## src/rtl/viterbi_dispatch_scheduler_pkg.sv

```systemverilog
// Shared definitions for the viterbi dispatch scheduler.
//  - sched_state_t : scheduler FSM states
//  - DEF_*         : default sizing of the FIFO bank / core pool
//  - ptr_next()    : modulo-depth increment used for the round-robin read pointer
package viterbi_sched_pkg;

  typedef enum logic [1:0] {
    IDLE  = 2'd0,
    RUN   = 2'd1,
    DRAIN = 2'd2
  } sched_state_t;

  localparam int DEF_NUM_FIFOS  = 4;
  localparam int DEF_NUM_CORES  = 2;
  localparam int DEF_NUM_CHUNKS = 5;
  localparam int DEF_TAG_WIDTH  = 4;

  // Next value of a pointer that wraps at depth (depth need not be a power of 2).
  function automatic int ptr_next(input int ptr, input int depth);
    return (ptr == depth - 1) ? 0 : ptr + 1;
  endfunction

endpackage

```

## src/rtl/viterbi_dispatch_scheduler_if.sv

```systemverilog
// Bus between the dispatch scheduler, the FIFO bank and the viterbi core pool.
//  FIFO side : fifo_empty, fifo_start_loc (in to scheduler), pop_n (out, active-low one-hot)
//  Core side : core_done (in), core_start, core_start_loc, core_tag (out)
//  master = scheduler view, slave = FIFO bank / core pool view.
interface viterbi_dispatch_scheduler_if
  import viterbi_sched_pkg::*;
#(
  parameter int num_of_viterbi_fifos = DEF_NUM_FIFOS,
  parameter int num_of_viterbi_cores = DEF_NUM_CORES,
  parameter int loc_width            = $clog2(DEF_NUM_CHUNKS),
  parameter int tag_width            = DEF_TAG_WIDTH
) ();

  logic [num_of_viterbi_fifos-1:0]                fifo_empty;
  logic [num_of_viterbi_fifos-1:0][loc_width-1:0] fifo_start_loc;
  logic [num_of_viterbi_cores-1:0]                core_done;
  logic [num_of_viterbi_fifos-1:0]                pop_n;
  logic [num_of_viterbi_cores-1:0]                core_start;
  logic [loc_width-1:0]                           core_start_loc;
  logic [tag_width-1:0]                           core_tag;

  modport master (
    input  fifo_empty, fifo_start_loc, core_done,
    output pop_n, core_start, core_start_loc, core_tag
  );

  modport slave (
    output fifo_empty, fifo_start_loc, core_done,
    input  pop_n, core_start, core_start_loc, core_tag
  );

endinterface

```

## src/rtl/viterbi_dispatch_scheduler_picker.sv

```systemverilog
// viterbi_core_picker: combinational lowest-index free-core select.
//  busy        in  C  per-core busy flag
//  pick_onehot out C  one-hot of the lowest-index core with busy==0 (0 if none)
//  pick_valid  out 1  1 when any core is free
module viterbi_core_picker #(
  parameter int num_of_viterbi_cores = 2
) (
  input  logic [num_of_viterbi_cores-1:0] busy,
  output logic [num_of_viterbi_cores-1:0] pick_onehot,
  output logic                            pick_valid
);

  always_comb begin
    pick_onehot = '0;
    pick_valid  = 1'b0;
    for (int i = 0; i < num_of_viterbi_cores; i++) begin
      if (!busy[i] && !pick_valid) begin
        pick_onehot[i] = 1'b1;
        pick_valid     = 1'b1;
      end
    end
  end

endmodule

```

## src/rtl/viterbi_dispatch_scheduler.sv

```systemverilog
// viterbi_dispatch_scheduler: read-side scheduler for the viterbi chunk FIFOs.
// Drains the FIFO bank in strict round-robin order and hands each chunk to the
// lowest-index free core together with a wrapping sequence tag.
//  clk, rst_n    clock, asynchronous active-low reset
//  en_sched      1 = issue chunks, 0 = let in-flight cores finish, then idle
//  bus (master)  FIFO flags/heads in, pop_n out; core_done in, core_start/loc/tag out
//  sched_idle    1 while the FSM is in IDLE
//  err_spurious  sticky flag: core_done seen for a core that was not busy
// All bus outputs are registered: a dispatch decided in cycle N appears in N+1.
module viterbi_dispatch_scheduler
  import viterbi_sched_pkg::*;
#(
  parameter int num_of_viterbi_fifos = DEF_NUM_FIFOS,
  parameter int num_of_viterbi_cores = DEF_NUM_CORES,
  parameter int num_of_chunks        = DEF_NUM_CHUNKS,
  parameter int tag_width            = DEF_TAG_WIDTH
) (
  input  logic                          clk,
  input  logic                          rst_n,
  input  logic                          en_sched,
  viterbi_dispatch_scheduler_if.master  bus,
  output logic                          sched_idle,
  output logic                          err_spurious
);

  localparam int F  = num_of_viterbi_fifos;
  localparam int C  = num_of_viterbi_cores;
  localparam int L  = (num_of_chunks > 1) ? $clog2(num_of_chunks) : 1;
  localparam int PW = (F > 1) ? $clog2(F) : 1;
  localparam int TW = tag_width;

  sched_state_t   state_q, state_d;
  logic [PW-1:0]  r_ptr_q, r_ptr_d;
  logic [TW-1:0]  tag_q, tag_d;
  logic [C-1:0]   busy_q, busy_d;
  logic           err_q, err_d;
  logic [F-1:0]   pop_n_q, pop_n_d;
  logic [C-1:0]   core_start_q, core_start_d;
  logic [L-1:0]   start_loc_q, start_loc_d;
  logic [TW-1:0]  core_tag_q, core_tag_d;

  logic [C-1:0]   pick_onehot;
  logic           pick_valid;
  logic           dispatch;

  // Core choice uses busy as registered at the start of the cycle, so a core
  // whose done arrives this cycle is only eligible from the next one.
  viterbi_core_picker #(
    .num_of_viterbi_cores (C)
  ) u_picker (
    .busy        (busy_q),
    .pick_onehot (pick_onehot),
    .pick_valid  (pick_valid)
  );

  always_comb begin
    state_d      = state_q;
    r_ptr_d      = r_ptr_q;
    tag_d        = tag_q;
    pop_n_d      = '1;
    core_start_d = '0;
    start_loc_d  = start_loc_q;
    core_tag_d   = core_tag_q;

    // The head FIFO is never skipped: an empty head stalls the pointer.
    dispatch = (state_q == RUN) && !bus.fifo_empty[r_ptr_q] && pick_valid;

    // Done on an idle core must not disturb busy, it only raises the error.
    busy_d = busy_q & ~bus.core_done;
    err_d  = err_q | (|(bus.core_done & ~busy_q));

    if (dispatch) begin
      pop_n_d[r_ptr_q] = 1'b0;
      core_start_d     = pick_onehot;
      start_loc_d      = bus.fifo_start_loc[r_ptr_q];
      core_tag_d       = tag_q;
      busy_d           = busy_d | pick_onehot;
      r_ptr_d          = PW'(ptr_next(int'(r_ptr_q), F));
      tag_d            = tag_q + 1'b1;
    end

    unique case (state_q)
      IDLE:    if (en_sched) state_d = RUN;
      RUN:     if (!en_sched) state_d = DRAIN;
      DRAIN: begin
        if (en_sched)           state_d = RUN;
        else if (busy_d == '0)  state_d = IDLE;
      end
      default: state_d = IDLE;
    endcase

    // Each enable episode restarts the write-order walk and the tag sequence.
    if (state_d == IDLE) begin
      r_ptr_d = '0;
      tag_d   = '0;
    end
  end

  always_ff @(posedge clk or negedge rst_n) begin
    if (!rst_n) begin
      state_q      <= IDLE;
      r_ptr_q      <= '0;
      tag_q        <= '0;
      busy_q       <= '0;
      err_q        <= 1'b0;
      pop_n_q      <= '1;
      core_start_q <= '0;
      start_loc_q  <= '0;
      core_tag_q   <= '0;
    end else begin
      state_q      <= state_d;
      r_ptr_q      <= r_ptr_d;
      tag_q        <= tag_d;
      busy_q       <= busy_d;
      err_q        <= err_d;
      pop_n_q      <= pop_n_d;
      core_start_q <= core_start_d;
      start_loc_q  <= start_loc_d;
      core_tag_q   <= core_tag_d;
    end
  end

  assign bus.pop_n          = pop_n_q;
  assign bus.core_start     = core_start_q;
  assign bus.core_start_loc = start_loc_q;
  assign bus.core_tag       = core_tag_q;
  assign sched_idle         = (state_q == IDLE);
  assign err_spurious       = err_q;

endmodule

```

## src/flat_wrapper.sv

```systemverilog
// flat-port wrapper written by rule: the top's interface ports become plain ports
module viterbi_dispatch_scheduler_flat import viterbi_sched_pkg::*;
#(
  parameter int num_of_viterbi_fifos = DEF_NUM_FIFOS,
  parameter int num_of_viterbi_cores = DEF_NUM_CORES,
  parameter int num_of_chunks        = DEF_NUM_CHUNKS,
  parameter int tag_width            = DEF_TAG_WIDTH
)
  (clk, rst_n, en_sched, sched_idle, err_spurious, bus_fifo_empty, bus_fifo_start_loc, bus_core_done, bus_pop_n, bus_core_start, bus_core_start_loc, bus_core_tag);
  viterbi_dispatch_scheduler_if #(.num_of_viterbi_fifos(num_of_viterbi_fifos), .num_of_viterbi_cores(num_of_viterbi_cores), .loc_width(3), .tag_width(tag_width)) bus_i ();
  input  logic clk;
  input  logic rst_n;
  input  logic en_sched;
  output logic sched_idle;
  output logic err_spurious;
  input wire logic [$bits(bus_i.fifo_empty)-1:0] bus_fifo_empty;
  input wire logic [$bits(bus_i.fifo_start_loc)-1:0] bus_fifo_start_loc;
  input wire logic [$bits(bus_i.core_done)-1:0] bus_core_done;
  output wire logic [$bits(bus_i.pop_n)-1:0] bus_pop_n;
  output wire logic [$bits(bus_i.core_start)-1:0] bus_core_start;
  output wire logic [$bits(bus_i.core_start_loc)-1:0] bus_core_start_loc;
  output wire logic [$bits(bus_i.core_tag)-1:0] bus_core_tag;
  assign bus_i.fifo_empty = bus_fifo_empty;
  assign bus_i.fifo_start_loc = bus_fifo_start_loc;
  assign bus_i.core_done = bus_core_done;
  assign bus_pop_n = bus_i.pop_n;
  assign bus_core_start = bus_i.core_start;
  assign bus_core_start_loc = bus_i.core_start_loc;
  assign bus_core_tag = bus_i.core_tag;
  viterbi_dispatch_scheduler #(.num_of_viterbi_fifos(num_of_viterbi_fifos), .num_of_viterbi_cores(num_of_viterbi_cores), .num_of_chunks(num_of_chunks), .tag_width(tag_width)) u_core (.clk(clk), .rst_n(rst_n), .en_sched(en_sched), .bus(bus_i), .sched_idle(sched_idle), .err_spurious(err_spurious));
endmodule
```

## config.mk

```make
export PLATFORM = ihp-sg13g2
export DESIGN_NAME = viterbi_dispatch_scheduler_flat
export DESIGN_NICKNAME = d
export VERILOG_FILES = /design/src/rtl/viterbi_dispatch_scheduler_pkg.sv /design/src/rtl/viterbi_dispatch_scheduler_if.sv /design/src/rtl/viterbi_dispatch_scheduler_picker.sv /design/src/rtl/viterbi_dispatch_scheduler.sv /design/src/flat_wrapper.sv
export SDC_FILE = /design/constraint.sdc
export NUM_CORES = 1
export LEC_CHECK = 0
export BUFFER_PORTS_ARGS = -buffer_cell sg13g2_buf_2
export CAP_MARGIN = 40
export CORE_UTILIZATION = 45
export CTS_CLUSTER_DIAMETER = 30
export DETAILED_ROUTE_END_ITERATION = 10
export PLACE_DENSITY = 0.73
export RECOVER_POWER = 25
export SLEW_MARGIN = 20
export SYNTH_ARGS = -nofsm -noshare
export SYNTH_HDL_FRONTEND = slang
export SYNTH_SLANG_ARGS = --single-unit
```

## constraint.sdc

```tcl
create_clock -name clk -period 2.16 [get_ports clk]
set_clock_uncertainty 0.05 [all_clocks]
set_input_delay 0.216 -clock clk [delete_from_list [all_inputs] [get_ports clk]]
set_output_delay 0.216 -clock clk [all_outputs]
set_load 0.005 [all_outputs]
```

==> impl_results.md <==
- Nets: about 160
- Clock buffer count from CTS: 5
- RSZ-0062 raised after global routing: no
- Yosys top cell area share: 0.579
- Max-fanout violation count: 0
- Crit path DAT: between 1.5 and 2 ns
- CP Capture Type: flip-flop
- Final HPWL DP: roughly 2.8 mm
- Reg2reg end: u_core.r_ptr_q[1]$_DFFE_PN0P_
- Clk pin slew, worst setup/hold paths: around 0.070 ns
- H-tree depth: 2
- Cells after synthesis: 92
- Max Cap Viol: 0
- Flops & latches, synth: 24
- Routability cong.: between 0.4 and 0.5
- Area grow syn2layout: 15.4%
- Mapped cell area: slightly above 2000 sq um
- Routed length on Metal2: 2.01 mm
- CTS resizes: 0
- Post-synthesis net count: between 100 and 150
- Main synth FF type: dfrbpq_1
- Worst slew margin: 0.884
- CTS tree: built
- Syn_area_per_cell: around 22 sq um
- Status: finished clean
- ANT cells: 0
- Mean routed wirelength per cell: about 25 um
- Storage element area: between 1000 and 1500 sq um
- Layout cell share with drive strength beyond 1: 0.351
- Rows: 17
- Worst hold path type: in -> reg
- Post-synthesis sequential area ratio: 0.579
- Clock Latency Late Sink: 0.19 ns
- Number of distinct library cells after synthesis: 23
- Initial antenna violation count: 0
- Cell types with the highest counts after synthesis: dfrbpq_1 (24), inv_1 (12), nor2_1 (7)
- DIE WIDTH: around 100 um
- GRT overflow: 0
- FF-to-FF path depth: 5
- Taps Inserted: 0
- Vias: ~770
- Worst-Margin Slew: slightly below 0.3 ns
- Starting Density: 0.474
- CTS sink count: 24
- Setup violations, final: 0
- Worst setup endpoint: u_core.r_ptr_q[1]$_DFFE_PN0P_
- Reg2reg setup slack: between 0.5 and 0.6 ns
- Post-DRT Antenna Nets: 0
- Req. time, crit path: ~2.2 ns
- Count leader, synth: dfrbpq_1
- Max Clk Rate: 0.624 GHz
- DR iter-0 viols: 50
- Synth Warn #: 1
- Core Box Area: between 4000 and 5000 sq um
- Cell taking the most area after synthesis: dfrbpq_1
- Via density: 5.71
- Hold-fix buffers, CTS: 0
- Crit-path max FO: 7
- Vias in the first global route: about 850
- Multi-input combinational cell area: about 700 sq um
- Global-route wire length before repair: between 5 and 6 mm
- Die ar.: around 10,000 sq um
- Hold path startpoint: en_sched
- Filler cells: 246
- CTS root buf: buf_2
- IO Count: 36
- # Post-CTS Setup Buffers: 0
- Die height: between 100 and 150 um
- Port bufs: 35
- Total length of routed Metal4 wires: 28 um
- Period utilization: 0.742
- Peak supply drop: 4140 uV
- Final wirelength: approximately 3.4 mm
- Leakage power total: around 0.13 uW
- Ranking of synthesized cells by area: dfrbpq_1 (58%), mux4_1 (7.5%), mux2_2 (5.9%)
- Total track usage: 0.0475
- Metal3 wire len: ~1.3 mm
- Power density cells: approximately 470 nW/um^2
- Slew Viols, Final: 0
- Worst setup path startpoint: u_core.r_ptr_q[1]$_DFFE_PN0P_
- Hold Vio Cnt, Final: 0
- Largest net degree at the start of global routing: 9
- WHS: around 0.10 ns
- Clock tree buffer depth: 2
- Setup TNS: 0 ns
- DRT Pass-1 Iters: 4
- Critical path class: reg -> reg
- DRC Markers: 0
- Final Critical Period: roughly 1.6 ns
- Worst reg2reg path startpoint: u_core.r_ptr_q[1]$_DFFE_PN0P_
- Startpoint Class: flip-flop
per-layer routing:
| metal | vias up | GRT usage | share of wire |
|---|---|---|---|
| Metal1 | 418 | - | - |
| Metal2 | 339 | 0.135 | 0.60 |
| Metal3 | 8 | 0.0651 | 0.39 |
| Metal4 | 0 | 0 | 0.0083 |
| Metal5 | - | 0 | 0 |
worst max-delay path, stage by stage (launching register included):
cell	delay (ns)
dfrbpq_1	0.34
mux4_1	0.35
nor3_2	0.26
buf_1	0.22
nand3_1	0.17
a21oi_2	0.08
flip-flops by register name, indices dropped and copies added (netlist names):
register,count
u_core.bus.core_tag,4
u_core.bus.pop_n,4
u_core.tag_q,4
u_core.bus.core_start_loc,3
u_core.bus.core_start,2
u_core.busy_q,2
u_core.r_ptr_q,2
u_core.state_q,2
u_core.err_spurious,1
power by group:
group | total [uW] | switching [uW] | internal [uW]
logic | 221 | 89.9 | 132
registers | 745 | 36.7 | 708
clock network | 128 | 81.3 | 46.3
total | 1090 | 208 | 886
cells by family after synthesis:
family | synth area share
AOI/OAI and AO/OA | 0.0313
xor gates and xnor gates | 0.0429
buffers and inverters | 0.0732
DFF | 0.579
muxes | 0.134
and+or+nand+nor | 0.140
placed cells by master, fill, tap and decap left out, drive strengths merged:
cell,count
buf,45
dfrbpq,24
inv,12
nor2,7
nor3,7
xnor2,6
mux2,6
mux4,4
nor4,4
and2,3
a21oi,3
nand2b,2
nand3,2
nor2b,2
or2,2
o21ai,2
a21o,1
nand2,1
or3,1
area by class of cell:
class	count	share of cell area
sequential	24	0.501
multi-input combinational	53	0.302
timing repair buffer	40	0.150
inverter	12	0.0278
clock buffer	5	0.0193
through the flow:
step | setup WS [ns] | cell area (sq um) | power, uW | utilization | std cells
floorplan | 1.03 | 2030 | 914 | - | 92
global placement | 0.687 | 2300 | 974 | 0.537 | 129
detailed placement | 0.570 | 2300 | 982 | 0.537 | 129
CTS | 0.546 | 2350 | 1100 | 0.548 | 134
global route | 0.437 | 2350 | 1150 | 0.547 | 134
finish | 0.557 | 2350 | 1090 | 0.547 | 134
how the worst min path moves through the flow:
stage | endpoint | cells past startpoint
finish | u_core.state_q[1]$_DFF_PN0_ | 2
CTS | u_core.state_q[1]$_DFF_PN0_ | 2
floorplan | u_core.state_q[1]$_DFF_PN0_ | 1
detailed placement | u_core.err_spurious$_DFF_PN0_ | 2
global route | u_core.state_q[1]$_DFF_PN0_ | 2
global placement | u_core.err_spurious$_DFF_PN0_ | 2
(Power assumes the default switching activity.)
